===== config.mk =====
export PLATFORM = ihp-sg13g2
export DESIGN_NAME = seg_scan_driver
export DESIGN_NICKNAME = d
export VERILOG_FILES = /design/src/rtl/seg_pkg.sv /design/src/rtl/milli_prescaler.sv /design/src/rtl/seg_scan_driver.sv
export SDC_FILE = /design/constraint.sdc
export NUM_CORES = 1
export LEC_CHECK = 0
export ABC_AREA = 1
export BUFFER_PORTS_ARGS = -buffer_cell sg13g2_buf_2
export CORE_ASPECT_RATIO = 1.25
export CORE_MARGIN = 24
export CORE_UTILIZATION = 45
export DETAILED_ROUTE_END_ITERATION = 8
export GPL_ROUTABILITY_DRIVEN = 0
export GPL_TIMING_DRIVEN = 0
export PLACE_DENSITY = 0.72
export SYNTH_ARGS = -nofsm -noshare
export SYNTH_HDL_FRONTEND = slang
export SYNTH_SLANG_ARGS = --single-unit

===== constraint.sdc =====
create_clock -name clk -period 4.8 [get_ports clk]
set_input_delay 0.96 -clock clk [delete_from_list [all_inputs] [get_ports clk]]
set_output_delay 0.96 -clock clk [all_outputs]
set_load 0.1 [all_outputs]

===== src/rtl/seg_pkg.sv =====
// Purpose: shared constants and hex-to-7-segment decode for the display scanner.
// Contents: SEG_OFF (dark pattern), SEG_TABLE (16 x 7 hex glyphs), seg_decode().
// Segment order is {g,f,e,d,c,b,a}, active-high (raw, before any inversion).
package seg_pkg;

  localparam logic [6:0] SEG_OFF = 7'h00;

  // Entry n holds the glyph for nibble n; listed from F down to 0.
  localparam logic [15:0][6:0] SEG_TABLE = {
    7'h71, 7'h79, 7'h5E, 7'h39, 7'h7C, 7'h77, 7'h6F, 7'h7F,
    7'h07, 7'h7D, 7'h6D, 7'h66, 7'h4F, 7'h5B, 7'h06, 7'h3F
  };

  function automatic logic [6:0] seg_decode(input logic [3:0] nibble);
    return SEG_TABLE[nibble];
  endfunction

endpackage


===== src/rtl/milli_prescaler.sv =====
// Purpose: divides clk down to a one-cycle millisecond pulse using a run-time divisor.
// Ports:
//   clk, rst_n        clock, asynchronous active-low reset
//   ticks_per_milli   clk cycles per millisecond; 0 or 1 gives a pulse every cycle
//   milli_tick        registered pulse, high the cycle after count reaches divisor-1
module milli_prescaler #(
  parameter int unsigned TICK_W = 16
) (
  input  logic              clk,
  input  logic              rst_n,
  input  logic [TICK_W-1:0] ticks_per_milli,
  output logic              milli_tick
);

  logic [TICK_W-1:0] count_q, count_d;
  logic              tick_q, tick_d;

  // Wrap on >= so a divisor lowered below the running count recovers next cycle.
  always_comb begin
    count_d = count_q + TICK_W'(1);
    tick_d  = 1'b0;
    if ((ticks_per_milli <= TICK_W'(1)) ||
        (count_q >= ticks_per_milli - TICK_W'(1))) begin
      count_d = '0;
      tick_d  = 1'b1;
    end
  end

  always_ff @(posedge clk or negedge rst_n) begin
    if (!rst_n) begin
      count_q <= '0;
      tick_q  <= 1'b0;
    end else begin
      count_q <= count_d;
      tick_q  <= tick_d;
    end
  end

  assign milli_tick = tick_q;

endmodule


===== src/rtl/seg_scan_driver.sv =====
// Purpose: multiplexed DIGITS-digit 7-segment scanner with hex decode, leading-zero
// blanking, PWM brightness, frame-coherent value updates and anti-ghosting gaps.
// Ports:
//   clk, rst_n        clock, asynchronous active-low reset
//   ticks_per_milli   run-time prescaler divisor (clk cycles per ms)
//   enable            0 = dark, scan parked on digit 0
//   value/load        hex nibbles (digit 0 in [3:0]) and 1-cycle capture strobe
//   blank_lz          blank leading zero digits (never digit 0)
//   brightness        PWM duty, all-ones = always on
//   segments_invert   1 = active-low segment pins
//   segments          {g,f,e,d,c,b,a}, registered
//   digit_sel         one-hot active-high digit enable, registered
//   milli_tick        registered millisecond pulse
module seg_scan_driver
  import seg_pkg::*;
#(
  parameter int unsigned DIGITS   = 2,
  parameter int unsigned TICK_W   = 16,
  parameter int unsigned HOLD_MS  = 2,
  parameter int unsigned PWM_BITS = 3
) (
  input  logic                  clk,
  input  logic                  rst_n,
  input  logic [TICK_W-1:0]     ticks_per_milli,
  input  logic                  enable,
  input  logic [4*DIGITS-1:0]   value,
  input  logic                  load,
  input  logic                  blank_lz,
  input  logic [PWM_BITS-1:0]   brightness,
  input  logic                  segments_invert,
  output logic [6:0]            segments,
  output logic [DIGITS-1:0]     digit_sel,
  output logic                  milli_tick
);

  localparam int unsigned IDX_W = (DIGITS > 1) ? $clog2(DIGITS) : 1;
  localparam int unsigned MS_W  = (HOLD_MS > 1) ? $clog2(HOLD_MS) : 1;
  localparam int unsigned VAL_W = 4 * DIGITS;
  localparam logic [IDX_W-1:0] IDX_LAST = IDX_W'(DIGITS - 1);
  localparam logic [MS_W-1:0]  MS_LAST  = MS_W'(HOLD_MS - 1);

  logic [IDX_W-1:0]    idx_q, idx_d;
  logic [MS_W-1:0]     ms_q, ms_d;
  logic [VAL_W-1:0]    pending_q, pending_d;
  logic [VAL_W-1:0]    display_q, display_d;
  logic [PWM_BITS-1:0] pwm_q, pwm_d;
  logic [6:0]          segments_q, segments_d;
  logic [DIGITS-1:0]   digit_sel_q, digit_sel_d;

  logic       frame_end_c;
  logic [3:0] nibble_c;
  logic       all_zero_c;
  logic       blanked_c;
  logic       lit_c;
  logic [6:0] seg_raw_c;

  milli_prescaler #(.TICK_W(TICK_W)) u_prescaler (
    .clk             (clk),
    .rst_n           (rst_n),
    .ticks_per_milli (ticks_per_milli),
    .milli_tick      (milli_tick)
  );

  // Digit scan: HOLD_MS milliseconds per digit, frame ends when the last digit wraps.
  always_comb begin
    ms_d        = ms_q;
    idx_d       = idx_q;
    frame_end_c = 1'b0;
    if (!enable) begin
      ms_d  = '0;
      idx_d = '0;
    end else if (milli_tick) begin
      if (ms_q == MS_LAST) begin
        ms_d = '0;
        if (idx_q == IDX_LAST) begin
          idx_d       = '0;
          frame_end_c = 1'b1;
        end else begin
          idx_d = idx_q + IDX_W'(1);
        end
      end else begin
        ms_d = ms_q + MS_W'(1);
      end
    end
  end

  // Value path: pending takes loads, display only changes between frames (or while dark).
  always_comb begin
    pending_d = load ? value : pending_q;
    display_d = (!enable || frame_end_c) ? pending_q : display_q;
    pwm_d     = pwm_q + PWM_BITS'(1);
  end

  // Current nibble and leading-zero status of the selected digit.
  always_comb begin
    nibble_c   = 4'h0;
    all_zero_c = 1'b1;
    blanked_c  = 1'b0;
    for (int k = 0; k < int'(DIGITS); k++) begin
      if (idx_q == IDX_W'(k)) nibble_c = display_q[4*k +: 4];
    end
    for (int k = int'(DIGITS) - 1; k > 0; k--) begin
      all_zero_c = all_zero_c && (display_q[4*k +: 4] == 4'h0);
      if (idx_q == IDX_W'(k)) blanked_c = all_zero_c;
    end
  end

  // Pin drive: dark while disabled or during the cycle the digit index moves.
  always_comb begin
    lit_c       = (pwm_q < brightness) || (&brightness);
    seg_raw_c   = SEG_OFF;
    digit_sel_d = '0;
    if (enable && (idx_d == idx_q) && lit_c) begin
      digit_sel_d = DIGITS'(1) << idx_q;
      if (!(blank_lz && blanked_c)) seg_raw_c = seg_decode(nibble_c);
    end
    segments_d = seg_raw_c ^ {7{segments_invert}};
  end

  always_ff @(posedge clk or negedge rst_n) begin
    if (!rst_n) begin
      idx_q       <= '0;
      ms_q        <= '0;
      pending_q   <= '0;
      display_q   <= '0;
      pwm_q       <= '0;
      segments_q  <= SEG_OFF;
      digit_sel_q <= '0;
    end else begin
      idx_q       <= idx_d;
      ms_q        <= ms_d;
      pending_q   <= pending_d;
      display_q   <= display_d;
      pwm_q       <= pwm_d;
      segments_q  <= segments_d;
      digit_sel_q <= digit_sel_d;
    end
  end

  assign segments  = segments_q;
  assign digit_sel = digit_sel_q;

endmodule


===== ihp-sg13g2_excerpts/config.mk =====
# From ihp-sg13g2/config.mk (excerpt)
# A value set with ?= is a default, which the design's own settings replace.
export DONT_USE_CELLS += \
sg13g2_lgcp_1 \
sg13g2_sighold \
sg13g2_slgcp_1 \
sg13g2_dfrbp_2
export IO_PLACER_V ?= Metal2
export IO_PLACER_H ?= Metal3
export MIN_ROUTING_LAYER    ?= Metal2
export MAX_ROUTING_LAYER    ?= Metal5

===== ihp-sg13g2_excerpts/tech.lef =====
# From ihp-sg13g2/lef/sg13g2_tech.lef (excerpt)
LAYER Metal2
  TYPE ROUTING ;
  DIRECTION VERTICAL ;
  PITCH 0.48 ;
  WIDTH 0.20 ;
END Metal2
LAYER Metal3
  TYPE ROUTING ;
  DIRECTION HORIZONTAL ;
  PITCH 0.42 ;
  WIDTH 0.20 ;
END Metal3
LAYER Metal4
  TYPE ROUTING ;
  DIRECTION VERTICAL ;
  PITCH 0.48 ;
  WIDTH 0.20 ;
END Metal4
LAYER Metal5
  TYPE ROUTING ;
  DIRECTION HORIZONTAL ;
  PITCH 0.42 ;
  WIDTH 0.20 ;
END Metal5
# From ihp-sg13g2/lef/sg13g2_stdcell.lef (excerpt)
SITE CoreSite
  CLASS CORE ;
  SIZE 0.48 BY 3.78 ;
END CoreSite

===== ihp-sg13g2_excerpts/setRC.tcl =====
# From ihp-sg13g2/setRC.tcl (excerpt)
# Resistance in kohm and capacitance in pF, per um of wire. Final timing uses extracted values instead.
set_layer_rc -layer Metal2 -resistance 2.53519E-03 -capacitance 1.69121E-04
set_layer_rc -layer Metal3 -resistance 1.54329E-03 -capacitance 1.82832E-04
set_layer_rc -layer Metal4 -resistance 6.31424E-04 -capacitance 1.66454E-04
set_layer_rc -layer Metal5 -resistance 6.84051E-04 -capacitance 8.57431E-05
set_wire_rc -signal -resistance 2.07259E-03 -capacitance 1.73072E-04
set_wire_rc -clock -resistance 2.48603E-03 -capacitance 1.44812E-04

===== ihp-sg13g2_excerpts/cells.lib =====
/* Parts of the Liberty data used for synthesis and timing (excerpt, values as in the source).
   Cells: for some kinds of gate, the type with the most total area after synthesis of run 1. It
   also covers part of the worst setup path after synthesis of run 1. Delay tables are given for
   some arcs of that path, cut to the rows and columns near its slews and loads. Where several
   tables fit an arc's edges, the slowest sets its delay; tables that set no delay on this path are
   left out. Other cells, attributes and tables are omitted. */
/* ihp-sg13g2/lib/sg13g2_stdcell_typ_1p20V_25C.lib */
library (sg13g2_stdcell_typ_1p20V_25C) {
  delay_model : table_lookup;
  capacitive_load_unit (1,pf);
  leakage_power_unit : "1pW";
  time_unit : "1ns";
  voltage_unit : "1V";
  nom_temperature : 25;
  nom_voltage : 1.2;
  operating_conditions (sg13g2_stdcell_typ_1p20V_25C) {
    process : 1;
    temperature : 25;
    voltage : 1.2;
  }
  lu_table_template (TIMING_DELAY_7x7ds1) {
    variable_1 : input_net_transition;
    variable_2 : total_output_net_capacitance;
  }
  cell (sg13g2_buf_8) {
    area : 23.5872;
    pin (X) {
      direction : "output";
      function : "A";
      timing () {
        related_pin : "A";
        timing_sense : positive_unate;
        timing_type : combinational;
        cell_fall (TIMING_DELAY_7x7ds1) {
          index_1 ("0.0966, 0.174");
          index_2 ("0.001, 0.1872");
          values ( \
            "0.100198, 0.166951", \
            "0.124937, 0.193854" \
          );
        }
      }
    }
    pin (A) {
      direction : "input";
      capacitance : 0.00856578;
    }
  }
  cell (sg13g2_dfrbpq_1) {
    area : 48.9888;
    cell_leakage_power : 510.516;
    pin (Q) {
      direction : "output";
      function : "IQ";
    }
    pin (CLK) {
      direction : "input";
      capacitance : 0.00276968;
    }
    pin (D) {
      direction : "input";
      capacitance : 0.00141962;
    }
    pin (RESET_B) {
      direction : "input";
      capacitance : 0.00508666;
    }
    ff (IQ,IQN) {
      clear : "RESET_B'";
      clocked_on : "CLK";
      next_state : "D";
    }
  }
  cell (sg13g2_inv_2) {
    area : 7.2576;
    pin (Y) {
      direction : "output";
      function : "!(A)";
      timing () {
        related_pin : "A";
        timing_sense : negative_unate;
        timing_type : combinational;
        cell_rise (TIMING_DELAY_7x7ds1) {
          index_1 ("0.0186, 0.0966");
          index_2 ("0.001, 0.0468");
          values ( \
            "0.0178818, 0.0843021", \
            "0.0336635, 0.126716" \
          );
        }
      }
    }
    pin (A) {
      direction : "input";
      capacitance : 0.00567488;
    }
  }
  cell (sg13g2_nand2_1) {
    area : 7.2576;
    cell_leakage_power : 81.2456;
    pin (Y) {
      direction : "output";
      function : "!(A*B)";
    }
    pin (A) {
      direction : "input";
      capacitance : 0.00288593;
    }
    pin (B) {
      direction : "input";
      capacitance : 0.00297812;
    }
  }
  cell (sg13g2_nand3_1) {
    area : 9.072;
    pin (Y) {
      direction : "output";
      function : "!(A*B*C)";
      timing () {
        related_pin : "A";
        timing_sense : negative_unate;
        timing_type : combinational;
        cell_fall (TIMING_DELAY_7x7ds1) {
          index_1 ("0.0186, 0.0966");
          index_2 ("0.001, 0.0234");
          values ( \
            "0.0439296, 0.180243", \
            "0.0694206, 0.217081" \
          );
        }
      }
    }
    pin (A) {
      direction : "input";
      capacitance : 0.00287977;
    }
    pin (B) {
      direction : "input";
      capacitance : 0.00300949;
    }
    pin (C) {
      direction : "input";
      capacitance : 0.00297917;
    }
  }
  cell (sg13g2_nor2_1) {
    area : 7.2576;
    cell_leakage_power : 82.9235;
    pin (Y) {
      direction : "output";
      function : "!(A+B)";
    }
    pin (A) {
      direction : "input";
      capacitance : 0.00304068;
    }
    pin (B) {
      direction : "input";
      capacitance : 0.00291906;
    }
  }
  cell (sg13g2_nor2_2) {
    area : 10.8864;
    pin (Y) {
      direction : "output";
      function : "!(A+B)";
      timing () {
        related_pin : "A";
        timing_sense : negative_unate;
        timing_type : combinational;
        cell_rise (TIMING_DELAY_7x7ds1) {
          index_1 ("0.0186, 0.0966");
          index_2 ("0.001, 0.0234, 0.039");
          values ( \
            "0.0393946, 0.106203, 0.15156", \
            "0.0627281, 0.136898, 0.183051" \
          );
        }
      }
    }
    pin (A) {
      direction : "input";
      capacitance : 0.00580332;
    }
    pin (B) {
      direction : "input";
      capacitance : 0.00560432;
    }
  }
  cell (sg13g2_nor2b_1) {
    area : 9.072;
    pin (Y) {
      direction : "output";
      function : "!(A+!B_N)";
      timing () {
        related_pin : "B_N";
        timing_sense : positive_unate;
        timing_type : combinational;
        cell_rise (TIMING_DELAY_7x7ds1) {
          index_1 ("0.0186, 0.0966");
          index_2 ("0.001, 0.0234");
          values ( \
            "0.0718906, 0.203199", \
            "0.105429, 0.236985" \
          );
        }
      }
    }
    pin (A) {
      direction : "input";
      capacitance : 0.00292348;
    }
    pin (B_N) {
      direction : "input";
      capacitance : 0.00226593;
    }
  }
  cell (sg13g2_xnor2_1) {
    area : 14.5152;
    cell_leakage_power : 194.767;
    pin (Y) {
      direction : "output";
      function : "!(A^B)";
    }
    pin (A) {
      direction : "input";
      capacitance : 0.00562179;
    }
    pin (B) {
      direction : "input";
      capacitance : 0.00508831;
    }
  }
  cell (sg13g2_xor2_1) {
    area : 14.5152;
    pin (X) {
      direction : "output";
      function : "(A^B)";
      timing () {
        related_pin : "B";
        timing_sense : positive_unate;
        timing_type : combinational;
        when : "!A";
        cell_fall (TIMING_DELAY_7x7ds1) {
          index_1 ("0.0966, 0.174, 0.3294");
          index_2 ("0.001, 0.0234");
          values ( \
            "0.112178, 0.174534", \
            "0.133433, 0.197358", \
            "0.163567, 0.230612" \
          );
        }
      }
    }
    pin (A) {
      direction : "input";
      capacitance : 0.00574527;
    }
    pin (B) {
      direction : "input";
      capacitance : 0.00513561;
    }
  }
}

Use of the excerpt's cells after synthesis of run 1
{"lib_cell": "dfrbpq_1", "count": 47, "area_um2": 2302.5}
{"lib_cell": "xnor2_1", "count": 24, "area_um2": 348.4}
{"lib_cell": "nand2_1", "count": 41, "area_um2": 297.6}
{"lib_cell": "nor2_1", "count": 38, "area_um2": 275.8}
{"lib_cell": "nand3_1", "count": 11, "area_um2": 99.8}
{"lib_cell": "nor2b_1", "count": 11, "area_um2": 99.8}
{"lib_cell": "xor2_1", "count": 6, "area_um2": 87.1}
{"lib_cell": "nor2_2", "count": 3, "area_um2": 32.7}
{"lib_cell": "buf_8", "count": 1, "area_um2": 23.6}
{"lib_cell": "inv_2", "count": 2, "area_um2": 14.5}
{"lib_cell": "other types (14)", "count": 134, "area_um2": 1286.1}
{"lib_cell": "total", "count": 318, "area_um2": 4867.8}

Worst setup path after synthesis of run 1, arc by arc
No wires, ideal clock.
{"block": "synth_launch", "path_kind": "input -> register", "input_arrival_ns": 0.9600}
{"lib_cell": "nor2_2", "pins": "A to Y", "edge_in_out": "fall to rise", "in_slew_ns": 0.0000, "fanout": 5, "load_pF": 0.0174, "cell_delay_ns": 0.0813}
{"lib_cell": "nand2_2", "pins": "A to Y", "edge_in_out": "rise to fall", "in_slew_ns": 0.0869, "fanout": 4, "load_pF": 0.0142, "cell_delay_ns": 0.0802}
{"lib_cell": "inv_2", "pins": "A to Y", "edge_in_out": "fall to rise", "in_slew_ns": 0.0645, "fanout": 3, "load_pF": 0.0091, "cell_delay_ns": 0.0417}
{"lib_cell": "nand3_1", "pins": "A to Y", "edge_in_out": "rise to fall", "in_slew_ns": 0.0343, "fanout": 3, "load_pF": 0.0111, "cell_delay_ns": 0.1114}
{"lib_cell": "xor2_1", "pins": "B to X", "edge_in_out": "fall to fall", "in_slew_ns": 0.1161, "fanout": 2, "load_pF": 0.0057, "cell_delay_ns": 0.1307}
{"lib_cell": "nand2_1", "pins": "A to Y", "edge_in_out": "fall to rise", "in_slew_ns": 0.0696, "fanout": 1, "load_pF": 0.0023, "cell_delay_ns": 0.0410}
{"lib_cell": "nor2b_1", "pins": "B_N to Y", "edge_in_out": "rise to rise", "in_slew_ns": 0.0315, "fanout": 1, "load_pF": 0.0031, "cell_delay_ns": 0.0897}
{"lib_cell": "nand2_1", "pins": "B to Y", "edge_in_out": "rise to fall", "in_slew_ns": 0.0468, "fanout": 1, "load_pF": 0.0028, "cell_delay_ns": 0.0520}
{"lib_cell": "nand2_1", "pins": "A to Y", "edge_in_out": "fall to rise", "in_slew_ns": 0.0317, "fanout": 1, "load_pF": 0.0057, "cell_delay_ns": 0.0404}
{"lib_cell": "nand2_2", "pins": "A to Y", "edge_in_out": "rise to fall", "in_slew_ns": 0.0420, "fanout": 1, "load_pF": 0.0055, "cell_delay_ns": 0.0445}
{"lib_cell": "nand2_2", "pins": "A to Y", "edge_in_out": "fall to rise", "in_slew_ns": 0.0334, "fanout": 1, "load_pF": 0.0057, "cell_delay_ns": 0.0312}
{"lib_cell": "nand2_2", "pins": "A to Y", "edge_in_out": "rise to fall", "in_slew_ns": 0.0307, "fanout": 1, "load_pF": 0.0055, "cell_delay_ns": 0.0412}
{"lib_cell": "nand2_2", "pins": "A to Y", "edge_in_out": "fall to rise", "in_slew_ns": 0.0366, "fanout": 1, "load_pF": 0.0057, "cell_delay_ns": 0.0321}
{"lib_cell": "nand2_2", "pins": "A to Y", "edge_in_out": "rise to fall", "in_slew_ns": 0.0339, "fanout": 1, "load_pF": 0.0055, "cell_delay_ns": 0.0422}
{"lib_cell": "nand2_2", "pins": "A to Y", "edge_in_out": "fall to rise", "in_slew_ns": 0.0365, "fanout": 1, "load_pF": 0.0057, "cell_delay_ns": 0.0320}
{"lib_cell": "nand2_2", "pins": "A to Y", "edge_in_out": "rise to fall", "in_slew_ns": 0.0333, "fanout": 1, "load_pF": 0.0055, "cell_delay_ns": 0.0420}
{"lib_cell": "nand2_2", "pins": "A to Y", "edge_in_out": "fall to rise", "in_slew_ns": 0.0366, "fanout": 1, "load_pF": 0.0057, "cell_delay_ns": 0.0321}
{"lib_cell": "nand2_2", "pins": "A to Y", "edge_in_out": "rise to fall", "in_slew_ns": 0.0290, "fanout": 8, "load_pF": 0.0284, "cell_delay_ns": 0.0924}
{"lib_cell": "buf_8", "pins": "A to X", "edge_in_out": "fall to fall", "in_slew_ns": 0.0972, "fanout": 10, "load_pF": 0.0511, "cell_delay_ns": 0.1183}
{"lib_cell": "nor2b_2", "pins": "A to Y", "edge_in_out": "fall to rise", "in_slew_ns": 0.0368, "fanout": 1, "load_pF": 0.0014, "cell_delay_ns": 0.0368}
{"block": "synth_capture", "arrival_ns": 2.1730, "required_time_ns": 4.6818, "path_slack_ns": 2.5088}

==> flow_metrics.py, run 1 <==
metrics = {
    "grt": {
        "grt_use_metal4_pct": 0,
        "grt_pass1_vias": 2175,
        "grt-ovfl-total": 0,
        "grt_pass1_wl_mm": 12.6,
        "antenna_found_initial": 0,
        "use_metal3_pct": 7.68,
        "use_metal2_pct": 12.4,
        "grt-busiest-layer": "Metal2",
        "grt_usage_pct": 4.88,
        "grt_max_degree": 9,
    },
    "clock_network": {
        "cts_setup_buffers": 0,
        "cts_buffers": 9,
        "cts_resized": 0,
        "clockBufferDepth": 2,
        "h-tree-depth": 3,
        "numClockSinks": 47,
        "postCtsHoldBufs": 0,
        "cts-root-buf": "buf_4",
        "cts_tree": "built",
        "clk_latency_ns": 0.23,
        "clkTransAtPathRegs_ns": 0.05,
    },
    "final_layout": {
        "areaGrowthSynthToFinish_pct": 11.6,
        "instances_no_fill": 377,
        "fin_nets": 411,
        "fill_cells": 633,
        "layout-drive-gt1-share_pct": 21.0,
        "diodes": 0,
        "finalInstanceArea_sq_mm": 0.00543,
    },
    "yosys": {
        "ys_seq_elements": 47,
        "yosys.area_share.simple_pct": 25.3,
        "ys_types": 24,
        "avgSynthCellArea_sq_um": 15.3,
        "synth-xor-area-share_pct": 8.95,
        "synthesis.nets": 351,
        "syn_area_sq_mm": 0.00487,
        "ys_warn_count": 1,
        "synth_compound_area_share_pct": 6.78,
        "yosysSeqAreaShare_pct": 47.3,
        "synth_comb_area_leader": "simple AND/OR/NAND/NOR gates",
        "netlist_instances": 318,
        "muxShareOfSynthArea_pct": 5.59,
    },
    "route": {
        "wl_per_cell_microns": 20.3,
        "drc_errors": 0,
        "wl_mm": 7.67,
        "vias": 2040,
        "first_pass_iters": 4,
        "via_per_inst": 5.41,
        "drtIter0Drc": 114,
        "drtAntennaViolNets": 0,
    },
    "placed_design": {
        "dp.cells": 367,
        "io_buffers": 40,
        "dpl-instance-area_sq_mm": 0.00530,
        "dp_hpwl_mm": 6.37,
    },
    "run": {
        "max_cap_violations": 0,
    },
    "setup_path": {
        "critPathLaunchType": "input pin",
        "worstSetupPathType": "input pin to register",
        "r2r_end": "u_prescaler.count_q[14]$_DFF_PN0_",
        "regToRegSetupSlack_ns": 3.05,
        "slowest_delay_ns": 0.18,
        "critical_path.max_fanout": 8,
        "endpoint_kind": "register",
        "cpMostUsedCell": "nand2_2",
        "reg2reg_depth": 12,
        "regToRegStartpoint": "u_prescaler.count_q[0]$_DFF_PN0_",
        "crit_arrival_ns": 2.66,
        "required_ns": 4.91,
        "cpMaxStageDelayCell": "buf_1",
        "crit_family": "simple AND/OR/NAND/NOR gates",
        "cp_cell_sequence": "buf_2, nor2_2, nand2_2, inv_2, nand3_1, xor2_1, nor2_1, nor2b_1, nand2_1, nand2_1, nand2_1, nand2_2, nand2_2, nand2_2, nand2_2, nand2_2, nand2_2, nand2_2, nand2_2, nand2_2, buf_8, buf_1, nor2b_2",
        "critPathBufInv": 4,
    },
    "pwr": {
        "p_per_area_mw_per_mm2": 175,
        "pwr-share-clk_pct": 15.8,
        "cellInternalPower_mw": 0.736,
        "seq_power_share_pct": 64.3,
        "power.total_mw": 0.950,
        "sw_frac_of_total_pct": 22.6,
        "power.leakage_nw": 340,
        "vdd.ir_drop.worst_v": 0.00151,
        "combPwrFrac_pct": 20.0,
        "p_sw_mw": 0.214,
    },
    "outcome": {
        "status": "complete, no violations",
    },
    "timing": {
        "clock.fmax_mhz": 392,
        "fin_crit_ns": 2.55,
        "fin_skew_ns": 0.00371,
        "slew_headroom_pct": 89.4,
        "drv_fanout": 0,
        "worstMarginPinSlew_ns": 0.266,
        "whs_ns": 0.262,
        "rsz0062_at_grt": "false",
        "finalHoldViolations": 0,
        "setup_viol": 0,
        "drv_slew": 0,
        "min_period_over_period_pct": 53.2,
        "tns_ns": 0,
    },
    "worst_hold_path": {
        "hold_start": "pwm_q[0]$_DFF_PN0_",
        "min_to": "pwm_q[0]$_DFF_PN0_",
        "min_path_type": "register to register",
        "hold_depth": 1,
    },
    "die": {
        "io_pins": 43,
        "tap_cells": 0,
        "die-area_sq_mm": 0.0232,
        "core.rowCount": 30,
        "fp.dieW_microns": 141,
        "core_sq_mm": 0.0105,
        "die_h_microns": 164,
        "initial_utilization_pct": 46.3,
    },
}
## state kept, by name (all words and copies together) (netlist names)
name,count
u_prescaler.count_q,16
idx_q,1
digit_sel,2
u_prescaler.milli_tick,1
pending_q,8
ms_q,1
display_q,8
segments,7
pwm_q,3
## Yosys cell counts (all sizes together)
library cell | number | area share (%)
xor2 | 6 | 1.8
and2 | 3 | 0.56
nor2 | 41 | 6.3
nand2b | 5 | 0.93
dfrbpq | 47 | 47
a22oi | 7 | 1.6
xnor2 | 24 | 7.2
inv | 45 | 5.1
nor3 | 5 | 1.4
buf | 4 | 0.93
nor2b | 20 | 4.4
a21oi | 17 | 3.2
nand4 | 2 | 0.45
o21ai | 11 | 2.1
nor4 | 2 | 0.45
nand3 | 11 | 2.1
nand2 | 53 | 8.8
mux2 | 15 | 5.6
## cells by family (layout without fill, tap and decap cells)
kind of cell | count (synthesis) | in the layout
xor gates and xnor gates | 30 | 30
AOI/OAI and AO/OA | 35 | 35
and+or+nand+nor | 142 | 142
buffers and inverters | 49 | 108
DFF | 47 | 47
muxes | 15 | 15
## per-layer routing
| layer | routed length (microns) | vias to the layer above |
|---|---|---|
| Metal5 | 0 | - |
| Metal4 | 76 | 0 |
| Metal3 | 3350 | 20 |
| Metal2 | 4240 | 859 |
| Metal1 | - | 1161 |
## cell usage in the layout, fill, tap and decap left out, types with 3 or more instances in the layout
cell      instances
a21oi_1          17
a22oi_1           7
and2_1            3
buf_1            12
buf_2            40
buf_4             9
dfrbpq_1         47
inv_1            44
mux2_1           15
nand2_1          41
nand2_2          12
nand2b_1          5
nand3_1          11
nor2_1           38
nor2_2            3
nor2b_1          11
nor2b_2           9
nor3_2            3
o21ai_1          11
xnor2_1          24
xor2_1            6
## worst max-delay path by stage
stage	cells after the start	end	from
detailed placement	23	u_prescaler.count_q[7]$_DFF_PN0_	ticks_per_milli[0]
global route	23	u_prescaler.count_q[7]$_DFF_PN0_	ticks_per_milli[0]
floorplan	20	u_prescaler.count_q[10]$_DFF_PN0_	ticks_per_milli[0]
global placement	21	u_prescaler.count_q[6]$_DFF_PN0_	ticks_per_milli[0]
finish	23	u_prescaler.count_q[7]$_DFF_PN0_	ticks_per_milli[0]
CTS	23	u_prescaler.count_q[7]$_DFF_PN0_	ticks_per_milli[0]
## layout make-up
| class | count | area, sq um | share of cell area (%) |
|---|---|---|---|
| plain buffers | 4 | 45.4 | 0.835 |
| clock buffers | 9 | 131 | 2.40 |
| clock inverters | 1 | 5.44 | 0.100 |
| inverters | 45 | 249 | 4.58 |
| multi-input cells | 222 | 2270 | 41.8 |
| flip-flops and latches | 47 | 2300 | 42.4 |
| repair buffers | 49 | 428 | 7.88 |
## stage by stage
step / worst slack [ns] / utilization (%)
floorplan: 2.51 / -
global placement: 2.25 / 49.8
detailed placement: 2.00 / 50.4
CTS: 2.24 / 51.7
global route: 2.09 / 51.7
finish: 2.25 / 51.7
## power by group through the flow
stage	sequential [mW]	combinational, mW	clock, mW
after floorplan	0.653	0.107	0
after global placement	0.616	0.185	0
final	0.611	0.190	0.150
after CTS	0.611	0.192	0.155
after detailed placement	0.618	0.191	0
after global routing	0.615	0.211	0.170
Note: power is estimated with default switching activity, not from simulation.
==> run 2, diff against run 1 <==
Settings changed: ABC_AREA 1 to 0, PLACE_DENSITY 0.72 to 0.71.
Clock period 4.8 ns to 2.6 ns, I/O delays scaled along.
==> run 2 against run 1 <==
Register-to-register slack lost 2.2 ns. Die area grew 7.2%. Worst hold slack gained 0.030 ns. Clock power grew 83%. Clock skew grew 0.00091 ns. Worst setup slack lost 1.9 ns. Largest cell class is now multi-input gates. Sequential share of layout area shrank 3.8 points. Cell count grew 2.9%. Critical path type unchanged. Power grew 130%.
==> flow_metrics.py, run 2 <==
metrics = {
    "setup_path": {
        "reg2reg_depth": 10,
        "critPathLaunch": "ticks_per_milli[0]",
        "crit_arrival_ns": 2.37,
        "critPathLaunchType": "input pin",
        "critical_path.max_fanout": 8,
        "regToRegStartpoint": "u_prescaler.count_q[7]$_DFF_PN0_",
        "worstSetupPathType": "input pin to register",
        "required_ns": 2.70,
        "endpoint": "u_prescaler.count_q[11]$_DFF_PN0_",
        "regToRegSetupSlack_ns": 0.85,
        "r2r_end": "u_prescaler.count_q[11]$_DFF_PN0_",
        "endpoint_kind": "register",
    },
    "placed_design": {
        "dp_hpwl_mm": 7.56,
        "dpl-instance-area_sq_mm": 0.00583,
        "dp.cells": 378,
        "io_buffers": 40,
    },
    "pwr": {
        "vdd.ir_drop.worst_v": 0.00207,
        "combPwrFrac_pct": 27.4,
        "power.leakage_nw": 372,
        "pwr-share-clk_pct": 12.5,
        "seq_power_share_pct": 60.1,
        "p_per_area_mw_per_mm2": 366,
        "p_sw_mw": 0.592,
        "sw_frac_of_total_pct": 27.1,
        "cellInternalPower_mw": 1.59,
    },
    "final_layout": {
        "instances_no_fill": 388,
        "mostFrequentLayoutCell": "dfrbpq_1",
        "largest_reg_flops": 16,
        "final_util_pct": 52.2,
        "diodes": 0,
        "reg.largest.list": "u_prescaler.count_q (16), display_q (8), pending_q (8)",
        "areaGrowthSynthToFinish_pct": 10.7,
        "mostFrequentLayoutCells": "dfrbpq_1 (47), buf_2 (40), o21ai_1 (26)",
        "regMostFlops": "u_prescaler.count_q",
        "finalInstanceArea_sq_mm": 0.00597,
        "fin_nets": 422,
        "layout-drive-gt1-share_pct": 17.5,
    },
    "clock_network": {
        "cts-root-buf": "buf_4",
        "clk_latency_ns": 0.23,
        "cts_resized": 0,
        "numClockSinks": 47,
        "cts_buffers": 9,
        "clkTransAtPathRegs_ns": 0.04,
        "cts_tree": "built",
        "clockBufferDepth": 2,
        "postCtsHoldBufs": 0,
        "h-tree-depth": 3,
        "cts_setup_buffers": 0,
    },
    "yosys": {
        "ys.flop_type": "dfrbpq_1",
        "syn_area_sq_mm": 0.00539,
        "ys_seq_elements": 47,
        "synth_area_leaders": "dfrbpq_1 (43%), mux2_1 (7.1%), xor2_1 (4.9%)",
        "synth_top_area_share_pct": 42.7,
        "netlist_instances": 327,
        "avgSynthCellArea_sq_um": 16.5,
        "synth_common_cells": "dfrbpq_1 (47), o21ai_1 (26), nand2_1 (24), mux2_1 (21)",
        "yosysTopAreaCell": "dfrbpq_1",
        "yosysSeqAreaShare_pct": 42.7,
        "synth.most_common_cell": "dfrbpq_1",
        "ys_types": 30,
        "synthesis.nets": 360,
        "ys_warn_count": 1,
    },
    "timing": {
        "tns_ns": 0,
        "worstMarginPinSlew_ns": 0.283,
        "clock.fmax_mhz": 441,
        "fin_crit_ns": 2.27,
        "slew_headroom_pct": 88.7,
        "drv_fanout": 0,
        "setup_viol": 0,
        "min_period_over_period_pct": 87.2,
        "fin_skew_ns": 0.00461,
        "rsz0062_at_grt": "false",
        "drv_slew": 0,
        "finalHoldViolations": 0,
        "whs_ns": 0.293,
    },
    "worst_hold_path": {
        "hold_start": "pwm_q[1]$_DFF_PN0_",
        "min_path_type": "register to register",
        "hold_depth": 1,
    },
    "grt": {
        "antenna_found_initial": 0,
        "grt-ovfl-total": 0,
        "grt_max_degree": 9,
        "grt_pass1_vias": 2497,
        "grt_pass1_wl_mm": 15.6,
        "grt_usage_pct": 5.47,
    },
    "die": {
        "die_h_microns": 170,
        "tap_cells": 0,
        "core_sq_mm": 0.0114,
        "fp.dieW_microns": 146,
        "die-area_sq_mm": 0.0248,
        "io_pins": 43,
        "initial_utilization_pct": 47.2,
        "core.rowCount": 31,
    },
    "route": {
        "wl_per_cell_microns": 24.3,
        "vias": 2443,
        "wl_metal4_microns": 294,
        "wl_mm": 9.44,
        "drc_errors": 0,
        "wl_metal2_mm": 5.13,
        "via_per_inst": 6.30,
        "drtIter0Drc": 122,
        "first_pass_iters": 4,
        "route.metal3.wl_mm": 4.02,
        "drtAntennaViolNets": 0,
    },
    "outcome": {
        "status": "complete, no violations",
    },
    "run": {
        "max_cap_violations": 0,
    },
}
[run 2: power groups by stage]
stage / combinational (mW) / sequential, mW / clock, mW
floorplan: 0.379 / 1.39 / 0
global placement: 0.577 / 1.32 / 0
detailed placement: 0.598 / 1.32 / 0
CTS: 0.601 / 1.31 / 0.285
global route: 0.659 / 1.33 / 0.313
finish: 0.597 / 1.31 / 0.274
[run 2: worst max-delay path: stages]
cell      delay [ns]
buf_2           0.10
nor3_2          0.19
buf_8           0.13
buf_1           0.16
a22oi_1         0.11
nor3_1          0.17
and4_1          0.19
o21ai_1         0.08
a221oi_1        0.16
buf_4           0.16
buf_8           0.09
buf_1           0.22
nor3_2          0.08
[run 2: how the worst min path moves through the flow]
stage and end:
2_1_floorplan pwm_q[1]$_DFF_PN0_, 3_3_place_gp pwm_q[1]$_DFF_PN0_, 3_5_place_dp pwm_q[1]$_DFF_PN0_, 4_1_cts pwm_q[1]$_DFF_PN0_
5_1_grt pwm_q[1]$_DFF_PN0_, 6_report pwm_q[1]$_DFF_PN0_
[run 2: cells by family (layout without fill, tap and decap cells)]
| logic type | after synthesis | count (layout) | synth area share [%] |
|---|---|---|---|
| AO/OA/AOI/OAI | 60 | 60 | 11.6 |
| XOR/XNOR | 31 | 31 | 8.35 |
| buffers and inverters | 29 | 90 | 4.35 |
| flip-flops | 47 | 47 | 42.7 |
| multiplexers | 21 | 21 | 7.07 |
| AND/OR/NAND/NOR | 139 | 139 | 25.9 |
[run 2: area by class of cell]
cell class                      instances  area (sq um)
Sequential cell                        47          2300
Buffer                                 11           136
Multi-Input combinational cell        251          2850
Fill cell                             644          5450
Clock inverter                          1          5.44
Timing Repair Buffer                   51           443
Clock buffer                            9           131
Inverter                               18          98.0
[run 2: layer usage]
metal / global-route usage, % / part of all wire [%]
Metal5: 0 / 0
Metal4: 0.205 / 3.1
Metal3: 7.89 / 43
Metal2: 14.7 / 54
[run 2: through the flow]
| stage | worst slack [ns] | power [mW] |
|---|---|---|
| after global placement | 0.568 | 1.90 |
| after detailed placement | 0.0547 | 1.92 |
| final | 0.333 | 2.18 |
| after CTS | 0.304 | 2.20 |
| after global routing | 0.183 | 2.31 |
| after floorplan | 0.904 | 1.77 |
==> run 3, diff against run 2 <==
Settings changed: SKIP_LAST_GASP from default to 1, SYNTH_HIERARCHICAL from default to 1.
Clock period 2.6 ns to 2.9 ns, I/O delays scaled along.
==> run 3 against run 2 <==
Non-clock buffer count rose by 8. Register-to-register slack barely moved. Wire length increased by 1.9%. Synthesized cell count up 5.5%. Utilization shrank 0.53 points. Sequential power is 21% lower. Final area rose by 5.2%. Synthesized area up 5.5%. Worst setup slack gained 0.13 ns. Clock power is 10% lower. Critical path depth did not move.
==> flow_metrics.py, run 3 <==
metrics = {
    "final_layout": {
        "areaGrowthSynthToFinish_pct": 10.4,
        "fin_nets": 442,
        "largest_reg_flops": 16,
        "mostFrequentLayoutCell": "dfrbpq_1",
        "diodes": 0,
        "regMostFlops": "u_prescaler/count_q",
        "reg.largest.list": "u_prescaler/count_q (16), display_q (8), pending_q (8)",
        "fill_cells": 694,
        "mostFrequentLayoutCells": "dfrbpq_1 (47), buf_2 (42), inv_1 (23)",
        "layout-drive-gt1-share_pct": 19.4,
    },
    "setup_path": {
        "regToRegStartpoint": "u_prescaler/count_q[12]$_DFF_PN0_",
        "required_ns": 3.00,
        "critPathLaunch": "ticks_per_milli[2]",
        "worstSetupPathType": "input pin to register",
        "crit_arrival_ns": 2.54,
        "critical_path.max_fanout": 8,
        "critPathLaunchType": "input pin",
        "endpoint_kind": "register",
    },
    "die": {
        "fp.dieW_microns": 149,
        "core.rowCount": 32,
        "tap_cells": 0,
        "core_sq_mm": 0.0121,
        "io_pins": 43,
        "initial_utilization_pct": 46.8,
        "die_h_microns": 174,
        "die-area_sq_mm": 0.0258,
    },
    "grt": {
        "grt_pass1_wl_mm": 15.7,
        "grt-ovfl-total": 0,
        "grt_usage_pct": 5.22,
        "antenna_found_initial": 0,
        "grt_max_degree": 9,
        "grt_pass1_vias": 2666,
    },
    "worst_hold_path": {
        "min_path_type": "register to register",
        "hold_start": "pwm_q[1]$_DFF_PN0_",
    },
    "route": {
        "drc_errors": 0,
        "first_pass_iters": 4,
        "vias": 2607,
        "drtIter0Drc": 174,
        "via_per_inst": 6.39,
        "wl_per_cell_microns": 23.6,
        "wl_mm": 9.61,
        "drtAntennaViolNets": 0,
    },
    "clock_network": {
        "cts_buffers": 9,
        "postCtsHoldBufs": 0,
        "cts_setup_buffers": 0,
        "clockBufferDepth": 2,
        "numClockSinks": 47,
        "cts_tree": "built",
        "clkTransAtPathRegs_ns": 0.04,
        "clk_latency_ns": 0.23,
        "h-tree-depth": 3,
        "cts_resized": 0,
        "cts-root-buf": "buf_4",
    },
    "timing": {
        "tns_ns": 0,
        "drv_fanout": 0,
        "fin_ws_ns": 0.465,
        "setup_viol": 0,
        "worstMarginPinSlew_ns": 0.350,
        "clock.fmax_mhz": 411,
        "drv_slew": 0,
        "fin_skew_ns": 0.00453,
        "slew_headroom_pct": 86.0,
        "min_period_over_period_pct": 84.0,
        "rsz0062_at_grt": "false",
        "finalHoldViolations": 0,
        "fin_crit_ns": 2.43,
    },
    "yosys": {
        "synth_common_cells": "dfrbpq_1 (47), inv_1 (22), mux2_1 (22), xnor2_1 (20), a21oi_1 (19)",
        "synthesis.nets": 378,
        "yosysTopAreaCell": "dfrbpq_1",
        "syn_area_sq_mm": 0.00568,
        "ys.flop_type": "dfrbpq_1",
        "ys_seq_elements": 47,
        "avgSynthCellArea_sq_um": 16.5,
        "synth_area_leaders": "dfrbpq_1 (41%), mux2_1 (7.0%), xnor2_1 (5.1%)",
        "synth_top_area_share_pct": 40.5,
        "netlist_instances": 345,
        "synth.most_common_cell": "dfrbpq_1",
        "ys_types": 37,
        "ys_warn_count": 4,
        "yosysSeqAreaShare_pct": 40.5,
    },
    "placed_design": {
        "io_buffers": 40,
        "dp_hpwl_mm": 7.74,
        "dp_slack_ns": 0.245,
    },
    "pwr": {
        "sw_frac_of_total_pct": 23.9,
        "vdd.ir_drop.worst_v": 0.00430,
        "seq_power_share_pct": 62.8,
        "p_per_area_mw_per_mm2": 262,
        "pwr-share-clk_pct": 15.0,
        "power.leakage_nw": 401,
        "combPwrFrac_pct": 22.2,
        "power.total_mw": 1.65,
        "p_sw_mw": 0.394,
        "cellInternalPower_mw": 1.25,
    },
    "run": {
        "max_cap_violations": 0,
    },
    "outcome": {
        "status": "complete, no violations",
    },
}
==> run 3: final timing paths <==
path / end / slack (ns) / cells after the start
worst min register to register: pwm_q[1]$_DFF_PN0_ / 0.29 / 1
worst min-delay path: pwm_q[1]$_DFF_PN0_ / 0.29 / 1
worst max-delay path: u_prescaler/count_q[10]$_DFF_PN0_ / 0.47 / 13
max in group asynchronous: pending_q[5]$_DFFE_PN0P_ / 1.68 / 4
worst max register to register: u_prescaler/count_q[10]$_DFF_PN0_ / 0.86 / 11
min in group asynchronous: u_prescaler/count_q[7]$_DFF_PN0_ / 0.69 / 2
==> run 3: power groups by stage <==
stage / Combinational, mW / Sequential, mW / Clock (mW)
global placement: 0.352 / 1.04 / 0
detailed placement: 0.365 / 1.05 / 0
finish: 0.366 / 1.03 / 0.246
CTS: 0.366 / 1.04 / 0.255
global route: 0.400 / 1.04 / 0.275
floorplan: 0.209 / 1.10 / 0
==> run 3: layout make-up <==
class / count / area, sq um / area share, %
Clock buffer: 9 / 131 / 2.08
Multi-Input combinational cell: 259 / 3000 / 47.8
Timing Repair Buffer: 53 / 457 / 7.29
Clock inverter: 1 / 5.44 / 0.0867
Sequential cell: 47 / 2300 / 36.7
Buffer: 17 / 259 / 4.13
Inverter: 22 / 120 / 1.91
==> run 3: kinds of logic after synthesis <==
| logic type | share of synthesized area, % |
|---|---|
| buffers and inverters | 6.67 |
| muxes | 8.08 |
| xor gates and xnor gates | 7.66 |
| AOI/OAI and AO/OA | 12.7 |
| DFF | 40.5 |
| and+or+nand+nor | 24.3 |
==> run 3: metal layers <==
layer	share of wire [%]	routed length, microns	GRT usage (%)	vias up
Metal1	-	-	-	1389
Metal2	59	5670	14.6	1176
Metal3	39	3760	7.08	42
Metal4	1.9	186	0	0
Metal5	0	0	0	-
==> run 3: stage by stage <==
stage          cells  instance area, sq um  utilization (%)  hold WS, ns
6_report         408                  6280             51.7        0.290
5_1_grt          408                  6280             51.7        0.309
4_1_cts          408                  6280             51.7        0.292
3_5_place_dp     398                  6140             50.6        0.278
3_3_place_gp     385                  6050             49.8        0.274
2_1_floorplan    345                  5680                -        0.259
==> run 3: worst max-delay path, stage by stage <==
cell	delay, ns
buf_2	0.09
or3_1	0.15
buf_1	0.16
nor4_2	0.21
nand4_1	0.15
a221oi_1	0.33
and3_1	0.21
o21ai_1	0.07
nand4_1	0.09
buf_8	0.10
buf_16	0.07
buf_1	0.23
a21oi_2	0.11
